==> src/rtl/axi_stream_header_arbiter.sv <==
// Round-robin owner of the single header-insert port of axi_stream_insert_header.
// Define HDR_TIMEOUT_EN to add the end-of-packet watchdog and the timeout output.
module axi_stream_header_arbiter #(
  parameter int DATA_WD      = 32,
  parameter int DATA_BYTE_WD = DATA_WD / 8,
  parameter int BYTE_CNT_WD  = $clog2(DATA_BYTE_WD),
  parameter int NUM_SRC      = 4,
  parameter int SRC_WD       = (NUM_SRC > 1) ? $clog2(NUM_SRC) : 1,
  parameter int TIMEOUT_CYC  = 1024
) (
  input  logic                            clk,
  input  logic                            rst,
  input  logic [NUM_SRC-1:0]              req_valid,
  input  logic [NUM_SRC*DATA_WD-1:0]      req_data,
  input  logic [NUM_SRC*DATA_BYTE_WD-1:0] req_keep,
  input  logic [NUM_SRC*BYTE_CNT_WD-1:0]  req_cnt,
  output logic [NUM_SRC-1:0]              req_ready,
  output logic                            valid_insert,
  output logic [DATA_WD-1:0]              data_insert,
  output logic [DATA_BYTE_WD-1:0]         keep_insert,
  output logic [BYTE_CNT_WD-1:0]          byte_insert_cnt,
  input  logic                            ready_insert,
  input  logic                            valid_out,
  input  logic                            ready_out,
  input  logic                            last_out,
  output logic [SRC_WD-1:0]               grant_id,
`ifdef HDR_TIMEOUT_EN
  output logic                            timeout,
`endif
  output logic                            busy
);

  typedef enum logic [1:0] {IDLE, OFFER, WAIT_EOP} state_e;

  state_e                  state_q, state_d;
  logic [DATA_WD-1:0]      data_q, data_d;
  logic [DATA_BYTE_WD-1:0] keep_q, keep_d;
  logic [BYTE_CNT_WD-1:0]  cnt_q, cnt_d;
  logic [SRC_WD-1:0]       grant_q, grant_d;
  logic [SRC_WD-1:0]       rr_q, rr_d;
  logic                    found;
  logic [SRC_WD-1:0]       winner;
  logic                    eop;
`ifdef HDR_TIMEOUT_EN
  logic [15:0]             timer_q, timer_d;
  logic                    timeout_q, timeout_d;
`endif

  if (NUM_SRC < 2 || NUM_SRC > 16 || TIMEOUT_CYC < 1 || TIMEOUT_CYC > 65536) begin : g_bad_param
    $error("axi_stream_header_arbiter: NUM_SRC or TIMEOUT_CYC out of range");
  end

  assign eop             = valid_out & ready_out & last_out;
  assign valid_insert    = (state_q == OFFER);
  assign busy            = (state_q != IDLE);
  assign data_insert     = data_q;
  assign keep_insert     = keep_q;
  assign byte_insert_cnt = cnt_q;
  assign grant_id        = grant_q;
`ifdef HDR_TIMEOUT_EN
  assign timeout         = timeout_q;
`endif

  // Search starts one past the last winner, so the previous owner is checked last.
  always_comb begin
    found  = 1'b0;
    winner = '0;
    for (int k = 1; k <= NUM_SRC; k++) begin
      if (!found && req_valid[(int'(rr_q) + k) % NUM_SRC]) begin
        found  = 1'b1;
        winner = SRC_WD'((int'(rr_q) + k) % NUM_SRC);
      end
    end
  end

  always_comb begin
    state_d   = state_q;
    data_d    = data_q;
    keep_d    = keep_q;
    cnt_d     = cnt_q;
    grant_d   = grant_q;
    rr_d      = rr_q;
    req_ready = '0;
`ifdef HDR_TIMEOUT_EN
    timer_d   = timer_q;
    timeout_d = 1'b0;
`endif
    case (state_q)
      IDLE: begin
        if (found) begin
          req_ready[winner] = 1'b1;
          data_d  = req_data[winner*DATA_WD +: DATA_WD];
          keep_d  = req_keep[winner*DATA_BYTE_WD +: DATA_BYTE_WD];
          cnt_d   = req_cnt[winner*BYTE_CNT_WD +: BYTE_CNT_WD];
          grant_d = winner;
          rr_d    = winner;
          state_d = OFFER;
        end
      end
      OFFER: begin
        if (ready_insert) begin
          state_d = WAIT_EOP;
`ifdef HDR_TIMEOUT_EN
          timer_d = '0;
`endif
        end
      end
      WAIT_EOP: begin
        if (eop) begin
          state_d = IDLE;
        end
`ifdef HDR_TIMEOUT_EN
        else if (timer_q == 16'(TIMEOUT_CYC - 1)) begin
          state_d   = IDLE;
          timeout_d = 1'b1;
        end else begin
          timer_d = timer_q + 16'd1;
        end
`endif
      end
      default: state_d = IDLE;
    endcase
    // The capture strobe must not fire while the arbiter is being reset.
    if (rst) begin
      req_ready = '0;
    end
  end

  always_ff @(posedge clk) begin
    if (rst) begin
      state_q <= IDLE;
      data_q  <= '0;
      keep_q  <= '0;
      cnt_q   <= '0;
      grant_q <= '0;
      rr_q    <= SRC_WD'(NUM_SRC - 1);
    end else begin
      state_q <= state_d;
      data_q  <= data_d;
      keep_q  <= keep_d;
      cnt_q   <= cnt_d;
      grant_q <= grant_d;
      rr_q    <= rr_d;
    end
  end

`ifdef HDR_TIMEOUT_EN
  always_ff @(posedge clk) begin
    if (rst) begin
      timer_q   <= '0;
      timeout_q <= 1'b0;
    end else begin
      timer_q   <= timer_d;
      timeout_q <= timeout_d;
    end
  end
`endif

endmodule

==> config.mk <==
export PLATFORM = ihp-sg13g2
export DESIGN_NAME = axi_stream_header_arbiter
export DESIGN_NICKNAME = d
export VERILOG_FILES = /design/src/rtl/axi_stream_header_arbiter.sv
export SDC_FILE = /design/constraint.sdc
export NUM_CORES = 1
export LEC_CHECK = 0
export ABC_AREA = 1
export BUFFER_PORTS_ARGS = -buffer_cell sg13g2_buf_1
export CELL_PAD_IN_SITES_DETAIL_PLACEMENT = 1
export CELL_PAD_IN_SITES_GLOBAL_PLACEMENT = 1
export CORE_ASPECT_RATIO = 0.7
export CORE_MARGIN = 20
export CORE_UTILIZATION = 35
export CTS_BUF_LIST = sg13g2_buf_2 sg13g2_buf_4 sg13g2_buf_8
export CTS_CLUSTER_SIZE = 8
export DETAILED_ROUTE_END_ITERATION = 6
export GPL_ROUTABILITY_DRIVEN = 0
export PLACE_DENSITY_LB_ADDON = 0.1
export SYNTH_ARGS = -nofsm -noshare
export SYNTH_HDL_FRONTEND = slang
export SYNTH_SLANG_ARGS = --single-unit
==> constraint.sdc <==
create_clock -name clk -period 1.7 [get_ports clk]
set_clock_uncertainty 0.05 [all_clocks]
set_input_delay 0.425 -clock clk [delete_from_list [all_inputs] [get_ports clk]]
set_output_delay 0.425 -clock clk [all_outputs]
set_load 0.01 [all_outputs]
### Word-level counts from Yosys, hierarchy flattened

Index checks and enable logic that the tools add are counted.

* equal/unequal tests: 5
* multiplexer cells: 29
* bitwise gates (word level): 6
* magnitude comparators: 6
* shifts and indexed selects: 3
* add/subtract/negate cells: 4
* reduce and logical (&&, ||, !) cells: 15

Operators with widths (count)
* variable part select 128 x 8 -> 32 bit: 1
* less-than comparator 3 x 4 -> 1 bit (second input constant): 4
* variable part select 16 x 5 -> 4 bit: 1
* 2-to-1 mux 2 bit: 7
* 2-to-1 mux 1 bit: 13
* 2-to-1 mux 4 bit: 3
* binary-select mux 1 bit (select 2 bit): 4
* OR reduction 2 bit: 4
* variable part select 8 x 4 -> 2 bit: 1
* one-hot mux 2 bit (3 select lines): 1
* adder 2 x 1 -> 2 bit (second input constant): 2
* adder 2 bit (second input constant): 2
* AND 1 bit (first input constant): 4
* logical AND 1 bit: 4
* != test 2 bit (second input constant): 2
* logical NOT 1 bit: 3
* less-than comparator 2 x 3 -> 1 bit (second input constant): 1
* AND reduction 3 bit: 1
* AND 1 bit: 2
* demux 1 bit (select 2 bit): 1
* == test 2 x 1 -> 1 bit (second input constant): 1
* == test 2 bit (second input constant): 1
* greater-or-equal comparator 2 x 1 -> 1 bit (second input constant): 1
* logical NOT 2 bit: 1
* 3 further kinds: 3

* flip-flop bits (word level): 44
* input bits: 162
* output and inout bits: 46
* word-level logic and storage cells: 74

### Logic depth before layout (Yosys ltp)

Gate-level depths: netlist of the first run.

* word-level depth: 23
* mapped depth: 18
* gate-level depth less buffers: 14

### Least setup slack after synthesis of the first run

No wires, ideal clock.

* path kind: in2out
* start point: in req_valid[0]
* end point: out req_ready[0]
* required time: 1.225 ns
* slack: -0.005 ns
* stages on the path: 11
* data arrival time: 1.230 ns
* buffers on the path: 3
* path through: nand2_1 > nand2_2 > nor2_2 > nand3_1 > nand2_1 > buf_2 > inv_1 > buf_2 > buf_2 > nand2_1 > nor2_1

* word-level cells in the longest chain between the ends: 20
* elaborated cells between the ends (all ways): 34
* those cells by class: order compare (2); mux (25); reduce/logical (7)

Ends and longest elaborated chain
* from (decl): line 13 `input logic [NUM_SRC-1:0] req_valid,`
* binary-select mux 1 bit (select 2 bit): line 69 `if (!found && req_valid[(int'(rr_q) + k) % NUM_SRC]) begin`
* 2-to-1 mux 1 bit (implied by the code) (2 in series): line 69
* 2-to-1 mux 1 bit: line 69
* logical NOT 1 bit: line 69
* logical AND 1 bit: line 69
* 2-to-1 mux 1 bit: line 69
* logical NOT 1 bit: line 69
* logical AND 1 bit: line 69
* [3 not listed]
* 2-to-1 mux 2 bit: line 69
* less-than comparator 2 x 3 -> 1 bit (implied by the code) / greater-or-equal comparator 2 x 1 -> 1 bit (equally long branches): line 91 `req_ready[winner] = 1'b1;`
* logical AND 1 bit (implied by the code): line 91
* 2-to-1 mux 1 bit (implied by the code): line 91
* demux 1 bit (select 2 bit): line 91
* 2-to-1 mux 4 bit *: line 90 `if (found) begin`
* 2-to-1 mux 4 bit *: line 88 `case (state_q)`
* 2-to-1 mux 4 bit *: line 124 `if (rst) begin`
* to (decl): line 17 `output logic [NUM_SRC-1:0] req_ready,`

Mark *: on every way between the ends. The rest lies on a longest branch, timed or not. The select of a mux whose other input is x is not followed.

### Final worst setup path of the first run

* start point: in req_valid[3]
* end point: out req_ready[0]

The elaborated chain is that of the path after synthesis.

==> metrics.md, run 1 <==
| Metric | Value |
|---|---|
| Die Span X | `slightly above 200 microns` |
| Leading post-synthesis cells by cell area | `dfrbpq_1 (33%), nand3_1 (15%), nand2_1 (11%)` |
| Worst-Skew Late Latency | `around 0.17 ns` |
| Synth top cells by count | `nand3_1 (111), nand2_1 (95), nor2b_1 (53)` |
| Critical path launch point type | `input pin` |
| P&R area growth vs syn | `47.7%` |
| Layout cell share with drive strength beyond 1 | `17.6%` |
| Fill cell count | `1366` |
| Post-route clock period utilization | `109%` |
| Initial antenna violation count | `0` |
| Most frequent cell after synthesis | `nand3_1` |
| Post-synth top area share | `between 30% and 40%` |
| Crit Path Category | `input pin to primary output` |
| Number of global-route vias before repair | `between 4000 and 5000` |
| Vias/cell | `5.26` |
| Largest net degree at the start of global routing | `9` |
| Antenna-violating nets left | `0` |
| CTS root buffer | `buf_8` |
| Max Slew Vio Count | `0` |
| Violated checks | `setup timing` |
| Crit-path slowest cell | `o21ai_1` |
| DIE AREA | `approximately 31000 sq um` |
| CTS tree | `built` |
| Yosys reg bits | `44` |
| Num CTS Buffers | `9` |
| Min cycle time layout | `~1.9 ns` |
| Hold_buf cts | `0` |
| Nets | `slightly above 1000` |
| WL per Instance | `about 27 microns` |
| Hold Path Class | `flip-flop to flip-flop` |
| Unrepaired setup endpoints after global routing | `yes` |
| Max-fanout violation count | `0` |
| Gr ovfl total | `0` |
| Worst Path Required | `roughly 1.2 ns` |
| CP cell instances | `buf_1 -> inv_1 -> nand2_1 -> nand2_2 -> nor2_1 -> o21ai_1 -> nand3_1 -> buf_4 -> nor2_2 -> inv_2 -> nor2_2 -> buf_8` |
| Hold slack | `roughly 0.27 ns` |
| Slew margin rel. | `slightly above 90%` |
| Input/output buffers | `between 200 and 250` |
| Worst Tran Pin Value | `~0.20 ns` |
| Max Freq | `541 MHz` |
| Max-cap check violation count | `0` |
| Setup violations, final | `28` |
| DP HPWL | `19200 microns` |
| Mapped cell area | `6530 sq um` |
| CORE AREA | `around 18000 sq um` |
| Critical Path Most Common Cell | `nor2_2` |
| Tap Cells | `0` |
| Effective utilization at floorplan | `a little over a third` |
| Clock Path Buffers | `2` |
| Starting DRT DRC Count | `248` |
| Clock sinks | `44` |
| Worst-path maximum fanout | `4` |
| Setup ws final | `-0.150 ns` |
| Reg clk slew, reported paths | `0.03 ns` |
| DRT Wirelength | `between 20000 and 25000 microns` |
| Synth area leader | `dfrbpq_1` |
| Chip height | `between 150 and 200 microns` |
| Setup_tns | `-1.27 ns` |
| # IOs | `around 210` |
| Syn. warnings | `1` |
| Max incr delay on CP | `~0.14 ns` |
| Via Count | `4470` |
| Drt pass-1 iters | `4` |
| Status | `complete, but fails checks` |
| Seq/Total Area, Yosys | `33.0%` |
| Final Hold Vio Count | `0` |
| N_diodes | `0` |
| H-tree depth | `3` |
| Primary FF master, synth | `dfrbpq_1` |
| Synthesized instance count | `527` |
| DRC | `0` |
| Mapped Avg Cell Area | `12.4 sq um` |
| Synth cell types | `26` |
| First-pass GRT wire length | `around 34000 microns` |
| Row count | `29` |
| Tot GR Track Use | `around a tenth` |
| Crit path DAT | `~1.4 ns` |
| Crit. End Element | `primary output` |
==> cell usage in the layout, fill, tap and decap left out, drive strengths merged <==
cell type,synthesis,final
buf,43,319
nand3,111,111
nand2,102,102
nor2b,68,68
a21oi,50,50
tiehi,1,44
dfrbpq,44,44
nor2,42,42
inv,33,37
o21ai,22,22
nor3,7,7
xnor2,1,1
xor2,1,1
nand4,1,1
nand3b,1,1
==> state kept, by name, indices dropped and copies added (netlist names) <==
name and count:
state_q 2, data_insert 32, byte_insert_cnt 2, grant_id 2
rr_q 2, keep_insert 4
==> cells by family after synthesis <==
logic type,share of synthesized area [%]
simple gates,43.8
buf+inv,12.6
compound gates,10.0
flops,33.0
xor+xnor,0.445
other cells,0.111
==> cell type report <==
| cell class | count | area [sq um] | area share [%] |
|---|---|---|---|
| multi-input cells | 406 | 3720 | 38.6 |
| repair buffers | 310 | 3000 | 31.1 |
| flip-flops and latches | 44 | 2160 | 22.4 |
| tie cells | 44 | 319 | 3.31 |
| clock buffers | 9 | 212 | 2.20 |
| inverters | 33 | 207 | 2.15 |
| clock inverters | 4 | 21.8 | 0.226 |
==> timing repair <==
action                                  4_1_cts  5_1_grt
resized for setup                            33       64
pin swaps                                    22       21
endpoints found under the setup margin       38       44
hold endpoints to repair                      0        0
setup buffers                                18        7
cloned                                        0        0
==> critical path: cells and delay by family <==
family / cells / cell delay [ns]
buffers and inverters: 5 / 0.36
AND/OR/NAND/NOR: 6 / 0.44
AO/OA/AOI/OAI: 1 / 0.14
==> layer usage <==
layer / track usage (%) / vias to the layer above / wire length (microns)
Metal5: 0 / - / 0
Metal4: 0.114 / 0 / 560
Metal3: 14.6 / 79 / 9780
Metal2: 24.3 / 2043 / 12900
Metal1: - / 2348 / -
==> worst paths after layout <==
kind                      from               to  slack, ns  depth (start not counted)
setup / recovery  req_valid[3]     req_ready[0]      -0.15                         12
hold / removal     grant_id[0]      grant_id[0]       0.27                          2
setup reg to reg       rr_q[0]  data_insert[24]      -0.07                         17
hold reg to reg    grant_id[0]      grant_id[0]       0.27                          2
==> metrics by stage <==
stage | util, % | std cells | worst slack [ns] | instance area, sq um
after floorplan | - | 570 | 0.0102 | 6850
after global placement | 48.9 | 821 | -0.0958 | 8720
after detailed placement | 48.9 | 821 | -0.222 | 8720
after CTS | 51.5 | 847 | -0.100 | 9190
after global routing | 54.0 | 850 | -0.245 | 9640
final | 54.0 | 850 | -0.150 | 9640
Power of run 1 is left out: the tool's default activity adds up to more than one toggle a clock period on the data nets, which glitch-free logic cannot reach.
==> run 2: changes to the inputs <==
--- a/config.mk
+++ b/config.mk
@@ -17,6 +17,7 @@
 export DETAILED_ROUTE_END_ITERATION = 6
 export GPL_ROUTABILITY_DRIVEN = 0
 export PLACE_DENSITY_LB_ADDON = 0.1
+export RECOVER_POWER = 100
 export SYNTH_ARGS = -nofsm -noshare
 export SYNTH_HDL_FRONTEND = slang
 export SYNTH_SLANG_ARGS = --single-unit
==> constraint.sdc (replaced) <==
create_clock -name clk -period 1.7 [get_ports clk]
set_clock_uncertainty 0.05 [all_clocks]
set_input_delay 0.425 -clock clk [delete_from_list [all_inputs] [get_ports clk]]
set_output_delay 0.425 -clock clk [all_outputs]
set_load 0.005 [all_outputs]
==> run 2 against run 1 <==
Net effect:
- the flow still finishes with violations (setup timing)
- count of clock-buffer cells in the layout is the same
- die area stayed put
- cell count fell by 0.59%
- global-route usage barely moved
- first-iteration DRC count fell by 11%
- register-to-register slack got worse by 0.08 ns
- worst setup slack got worse by 0.060 ns
- sequential share of layout area is 0.33 points lower
- critical path type unchanged
- largest cell class unchanged
==> metrics.md, run 2 (synthesis results as in run 1) <==
| Metric | Value |
|---|---|
| Status | `complete, but fails checks (unchanged)` |
| Violated checks | `setup timing (unchanged)` |
| Vias/cell | `5.19 (was 5.26)` |
| Design Area, Final | `9790 sq um (was 9640 sq um)` |
| DRC | `0 (unchanged)` |
| CTS root buffer | `buf_8 (unchanged)` |
| Tap Cells | `0 (unchanged)` |
| Initial antenna violation count | `0 (unchanged)` |
| First-pass GRT wire length | `33300 microns (was 33700 microns)` |
| Max-fanout violation count | `0 (unchanged)` |
| Register Area | `2160 sq um (about the same)` |
| FF-to-FF Start | `rr_q[0] (unchanged)` |
| Clock sinks | `44 (unchanged)` |
| Crit path launch | `req_valid[2] (was req_valid[3])` |
| Slew margin rel. | `92.3% (was 92.1%)` |
| Max reg flops | `32 (unchanged)` |
| CORE AREA | `17800 sq um (unchanged)` |
| Via Count | `4383 (was 4470)` |
| Hold Path Class | `flip-flop to flip-flop (unchanged)` |
| N_diodes | `0 (unchanged)` |
| Placement Cell Area | `8540 sq um (was 8720 sq um)` |
| Final Hold Vio Count | `0 (unchanged)` |
| Crit path DAT | `1.44 ns (was 1.38 ns)` |
| Num CTS Buffers | `9 (unchanged)` |
| Drt pass-1 iters | `7 (was 4)` |
| Effective utilization at floorplan | `36.6% (unchanged)` |
| Setup ws final | `-0.210 ns (was -0.150 ns)` |
| Row count | `29 (unchanged)` |
| Input/output buffers | `207 (unchanged)` |
| DP HPWL | `19100 microns (was 19200 microns)` |
| Die Span X | `203 microns (unchanged)` |
| Nets | `1005 (was 1010)` |
| # IOs | `208 (unchanged)` |
| WL per Instance | `27.9 microns (was 27.3 microns)` |
| Area of the multi-input gates | `3820 sq um (was 3720 sq um)` |
| Post-Route Utilization | `54.9% (was 54.0%)` |
| Tot GR Track Use | `9.40% (was 9.45%)` |
| Starting DRT DRC Count | `221 (was 248)` |
| Unrepaired setup endpoints after global routing | `yes (unchanged)` |
| Cells after DPL | `815 (was 821)` |
| Hold_buf cts | `0 (unchanged)` |
| Chip height | `154 microns (unchanged)` |
| Max Freq | `524 MHz (was 541 MHz)` |
| P&R area growth vs syn | `50.0% (was 47.7%)` |
| DIE AREA | `31400 sq um (unchanged)` |
| Post-route clock period utilization | `112% (was 109%)` |
| Worst-path maximum fanout | `5 (was 4)` |
| Most common cell after layout, fill and taps aside | `buf_1 (unchanged)` |
| WL Metal2 | `12800 microns (was 12900 microns)` |
| Reg clk slew, reported paths | `0.03 ns (about the same)` |
| Worst Tran Pin Value | `0.192 ns (was 0.197 ns)` |
| Worst hold start | `grant_id[0] (unchanged)` |
| Fin cells | `845 (was 850)` |
| Metal3 wire length | `10300 microns (was 9780 microns)` |
| Largest net degree at the start of global routing | `9 (unchanged)` |
| Worst r2r path cells | `15 (was 17)` |
| Min cycle time layout | `1.91 ns (was 1.85 ns)` |
| Layout cell share with drive strength beyond 1 | `20.0% (was 17.6%)` |
| Crit Path Category | `input pin to primary output (unchanged)` |
| Max-cap check violation count | `0 (unchanged)` |
| Number of global-route vias before repair | `4660 (was 4724)` |
| Critical path launch point type | `input pin (unchanged)` |
| DRT Wirelength | `23500 microns (was 23200 microns)` |
| Max Slew Vio Count | `0 (unchanged)` |
| Antenna-violating nets left | `0 (unchanged)` |
| Reg2reg setup slack | `-0.15 ns (was -0.07 ns)` |
| H-tree depth | `3 (unchanged)` |
| Crit. End Element | `primary output (unchanged)` |
| Clock Path Buffers | `2 (unchanged)` |
| Most frequent cells in the layout | `buf_1 (250), nand3_1 (111), nand2_1 (56) (was buf_1 (248), nand3_1 (111), nand2_1 (65))` |
| Setup violations, final | `42 (was 28)` |
| Gr ovfl total | `0 (unchanged)` |
| Hold Path Cell Cnt | `2 (unchanged)` |
| Top sig layer | `Metal4 (unchanged)` |
| Hold slack | `0.274 ns (was 0.272 ns)` |
| CTS tree | `built (unchanged)` |
| Fill cell count | `1368 (was 1366)` |
| Worst-Skew Late Latency | `0.18 ns (was 0.17 ns)` |
| DR WL Metal4 | `432 microns (was 560 microns)` |
| Worst Path Required | `1.22 ns (about the same)` |
-- run 2: changes by cell type in the layout (fill, tap and decap cells not counted), sizes merged --
| cell | previous run | this run |
|---|---|---|
| buf | 319 | 314 |
-- run 2: routing by layer --
layer | vias up | global-route usage [%]
Metal1 | 2346 | -
Metal2 | 1981 | 23.3
Metal3 | 56 | 15.2
Metal4 | 0 | 0.0853
Metal5 | - | 0
-- run 2: worst max-delay path, cell delays in order --
cell,delay (ns)
buf_2,0.08
inv_1,0.06
nand2_2,0.05
nand2_2,0.06
nor2_1,0.06
o21ai_1,0.15
nand2_1,0.12
nor2b_2,0.16
nand2_2,0.09
nor2_2,0.08
buf_2,0.09
-- run 2: per-stage QoR --
step | TNS [ns] | setup WS [ns]
after CTS | -0.337 | -0.0990
final | -4.33 | -0.210
after floorplan | 0 | 0.0255
after global placement | -4.51 | -0.151
after global routing | -10.51 | -0.369
after detailed placement | -7.65 | -0.229
-- run 2: repair_timing --
item                                    4_1_cts  5_1_grt
gates resized for setup                      38      112
endpoints found under the setup margin       38       42
cloned                                        0        0
setup buffers                                13       14
pin swaps                                    14       45
-- run 2: final timing paths --
path	to
max	req_ready[1]
min	grant_id[0]
max reg2reg	data_insert[24]
min reg2reg	grant_id[0]
-- run 2: layout make-up --
class / count / share of cell area [%]
Clock buffer: 9 / 2.17
Tie cell: 44 / 3.26
Clock inverter: 4 / 0.222
Multi-Input combinational cell: 406 / 39.1
Sequential cell: 44 / 22.0
Timing Repair Buffer: 305 / 31.1
Inverter: 33 / 2.19
Power of run 2 is left out for the same reason.
==> run 3: changes to the inputs <==
--- a/config.mk
+++ b/config.mk
@@ -9,7 +9,6 @@
 export BUFFER_PORTS_ARGS = -buffer_cell sg13g2_buf_1
 export CELL_PAD_IN_SITES_DETAIL_PLACEMENT = 1
 export CELL_PAD_IN_SITES_GLOBAL_PLACEMENT = 1
-export CORE_ASPECT_RATIO = 0.7
 export CORE_MARGIN = 20
 export CORE_UTILIZATION = 35
 export CTS_BUF_LIST = sg13g2_buf_2 sg13g2_buf_4 sg13g2_buf_8
==> run 3 against run 2 <==
Net effect:
- the flow still finishes with violations (setup timing)
- worst setup slack got worse by 0.039 ns
- first-iteration DRC count increased by 17%
- sequential cell count unchanged
- count of clock-buffer cells in the layout unchanged
- critical path depth increased by 2
- sequential share of layout area increased by 0.68 points
- die area decreased by 0.56%
- design area decreased by 3.0%
- hold slack got worse by 0.014 ns
- highest routed layer is now Metal5
==> metrics.md, run 3 (synthesis results as in run 1) <==
| Metric | Value |
|---|---|
| Register Area | `2160 sq um (unchanged)` |
| Worst r2r path cells | `18 (was 15)` |
| Die Span X | `177 microns (was 203 microns)` |
| Chip height | `177 microns (was 154 microns)` |
| Worst Tran Pin Value | `0.202 ns (was 0.192 ns)` |
| Unrepaired setup endpoints after global routing | `yes (unchanged)` |
| # IOs | `208 (unchanged)` |
| Input/output buffers | `207 (unchanged)` |
| Status | `complete, but fails checks (unchanged)` |
| Via Count | `4483 (was 4383)` |
| Largest net degree at the start of global routing | `9 (unchanged)` |
| CTS root buffer | `buf_4 (was buf_8)` |
| Setup violations, final | `37 (was 42)` |
| Hold endpoint | `grant_id[1] (was grant_id[0])` |
| FF-to-FF Start | `rr_q[0] (unchanged)` |
| CTS tree | `built (unchanged)` |
| Placement Cell Area | `8510 sq um (was 8540 sq um)` |
| Hold Path Cell Cnt | `2 (unchanged)` |
| WL per Instance | `27.2 microns (was 27.9 microns)` |
| Number of global-route vias before repair | `4756 (was 4660)` |
| Max-cap check violation count | `0 (unchanged)` |
| Crit Path Category | `input pin to primary output (unchanged)` |
| Tot GR Track Use | `9.45% (was 9.40%)` |
| Max-fanout violation count | `0 (unchanged)` |
| Violated checks | `setup timing (unchanged)` |
| Reg-to-reg endpoint | `keep_insert[1] (was data_insert[24])` |
| Fill cell count | `1420 (was 1368)` |
| Most frequent cells in the layout | `buf_1 (252), nand3_1 (111), nand2_1 (78) (was buf_1 (250), nand3_1 (111), nand2_1 (56))` |
| Final Hold Vio Count | `0 (unchanged)` |
| Worst Path Required | `1.22 ns (about the same)` |
| WL Metal2 | `12100 microns (was 12800 microns)` |
| Initial antenna violation count | `0 (unchanged)` |
| Post-Route Utilization | `52.7% (was 54.9%)` |
| Gr ovfl total | `0 (unchanged)` |
| Num CTS Buffers | `9 (unchanged)` |
| Critical path launch point type | `input pin (unchanged)` |
| P&R area growth vs syn | `45.6% (was 50.0%)` |
| Layout cell share with drive strength beyond 1 | `16.5% (was 20.0%)` |
| Max Freq | `513 MHz (was 524 MHz)` |
| Antenna-violating nets left | `0 (unchanged)` |
| Hold_buf cts | `0 (unchanged)` |
| First-pass GRT wire length | `33100 microns (was 33300 microns)` |
| Worst-Skew Late Latency | `0.23 ns (was 0.18 ns)` |
| DIE AREA | `31200 sq um (was 31400 sq um)` |
| CORE AREA | `18000 sq um (was 17800 sq um)` |
| N_diodes | `0 (unchanged)` |
| Clock Path Buffers | `2 (unchanged)` |
| Nets | `1014 (was 1005)` |
| H-tree depth | `3 (unchanged)` |
| Post-route clock period utilization | `115% (was 112%)` |
| Tap Cells | `0 (unchanged)` |
| Crit. End Element | `primary output (unchanged)` |
| Reg2reg setup slack | `-0.12 ns (was -0.15 ns)` |
| Most common cell after layout, fill and taps aside | `buf_1 (unchanged)` |
| Hold Path Class | `flip-flop to flip-flop (unchanged)` |
| Drt pass-1 iters | `5 (was 7)` |
| DP HPWL | `19100 microns (about the same)` |
| Metal3 wire length | `10200 microns (was 10300 microns)` |
| Min cycle time layout | `1.95 ns (was 1.91 ns)` |
| Area of the multi-input gates | `3690 sq um (was 3820 sq um)` |
| Clock sinks | `44 (unchanged)` |
| DRT Wirelength | `23200 microns (was 23500 microns)` |
| Crit path DAT | `1.47 ns (was 1.44 ns)` |
| DRC | `0 (unchanged)` |
| Row count | `35 (was 29)` |
| Effective utilization at floorplan | `36.2% (was 36.6%)` |
| Worst-path maximum fanout | `4 (was 5)` |
| Vias/cell | `5.25 (was 5.19)` |
| Max Slew Vio Count | `0 (unchanged)` |
| Slew margin rel. | `91.9% (was 92.3%)` |
| DR WL Metal4 | `841 microns (was 432 microns)` |
| Reg clk slew, reported paths | `0.05 ns (was 0.03 ns)` |
| Starting DRT DRC Count | `259 (was 221)` |
| Design Area, Final | `9500 sq um (was 9790 sq um)` |
| Setup ws final | `-0.249 ns (was -0.210 ns)` |
| Worst hold start | `grant_id[1] (was grant_id[0])` |
| Max reg flops | `32 (unchanged)` |
-- run 3: cell count changes in the layout (fill, tap and decap cells not counted), sizes merged --
cell	before	now
buf	314	323
-- run 3: worst max path at each step --
| stage | startpoint | end | slack [ns] | cells past startpoint |
|---|---|---|---|---|
| floorplan | req_valid[0] | req_ready[0] | 0.03 | 11 |
| global placement | req_valid[3] | req_ready[2] | -0.11 | 13 |
| detailed placement | req_valid[3] | data_insert[19] | -0.20 | 16 |
| CTS | rr_q[0] | req_ready[1] | -0.12 | 13 |
| global route | rr_q[0] | req_ready[0] | -0.35 | 12 |
| finish | req_valid[1] | req_ready[0] | -0.25 | 13 |
-- run 3: layout make-up --
cell class,instances,area share (%)
clock buffer,9,1.37
sequential,44,22.7
inverter,33,2.23
timing repair buffer,314,31.3
multi-input combinational,406,38.8
tie,44,3.36
clock inverter,4,0.229
-- run 3: timing repair --
action,in CTS,in global routing
setup buffers,12,17
cloned,0,0
resized for setup,28,96
endpoints found under the setup margin,18,42
pin swaps,9,21
-- run 3: metal layers --
metal | track usage [%] | part of all wire (%) | vias to the layer above
Metal3 | 14.9 | 44 | 105
Metal2 | 23.6 | 52 | 2013
Metal1 | - | - | 2363
Metal5 | 0 | 0.022 | -
Metal4 | 0.366 | 3.6 | 2
-- run 3: worst max-delay path, stage by stage --
cell and delay, ns:
buf_1 0.09, inv_1 0.07, nand2_1 0.05, nand2_2 0.09
nor2_2 0.07, nor2_2 0.05, nand3_1 0.07, buf_1 0.11
nand3_1 0.13, nor2_2 0.13, inv_2 0.05, nor2_2 0.04
buf_2 0.09
-- run 3: metrics by stage --
| step | TNS, ns | hold slack, ns | cells | setup WS [ns] |
|---|---|---|---|---|
| floorplan | 0 | 0.241 | 570 | 0.0255 |
| global placement | -2.07 | 0.246 | 818 | -0.106 |
| detailed placement | -6.81 | 0.246 | 818 | -0.205 |
| CTS | -0.380 | 0.262 | 842 | -0.116 |
| global route | -6.26 | 0.279 | 854 | -0.353 |
| finish | -1.91 | 0.261 | 854 | -0.249 |
Power of run 3 is left out for the same reason.
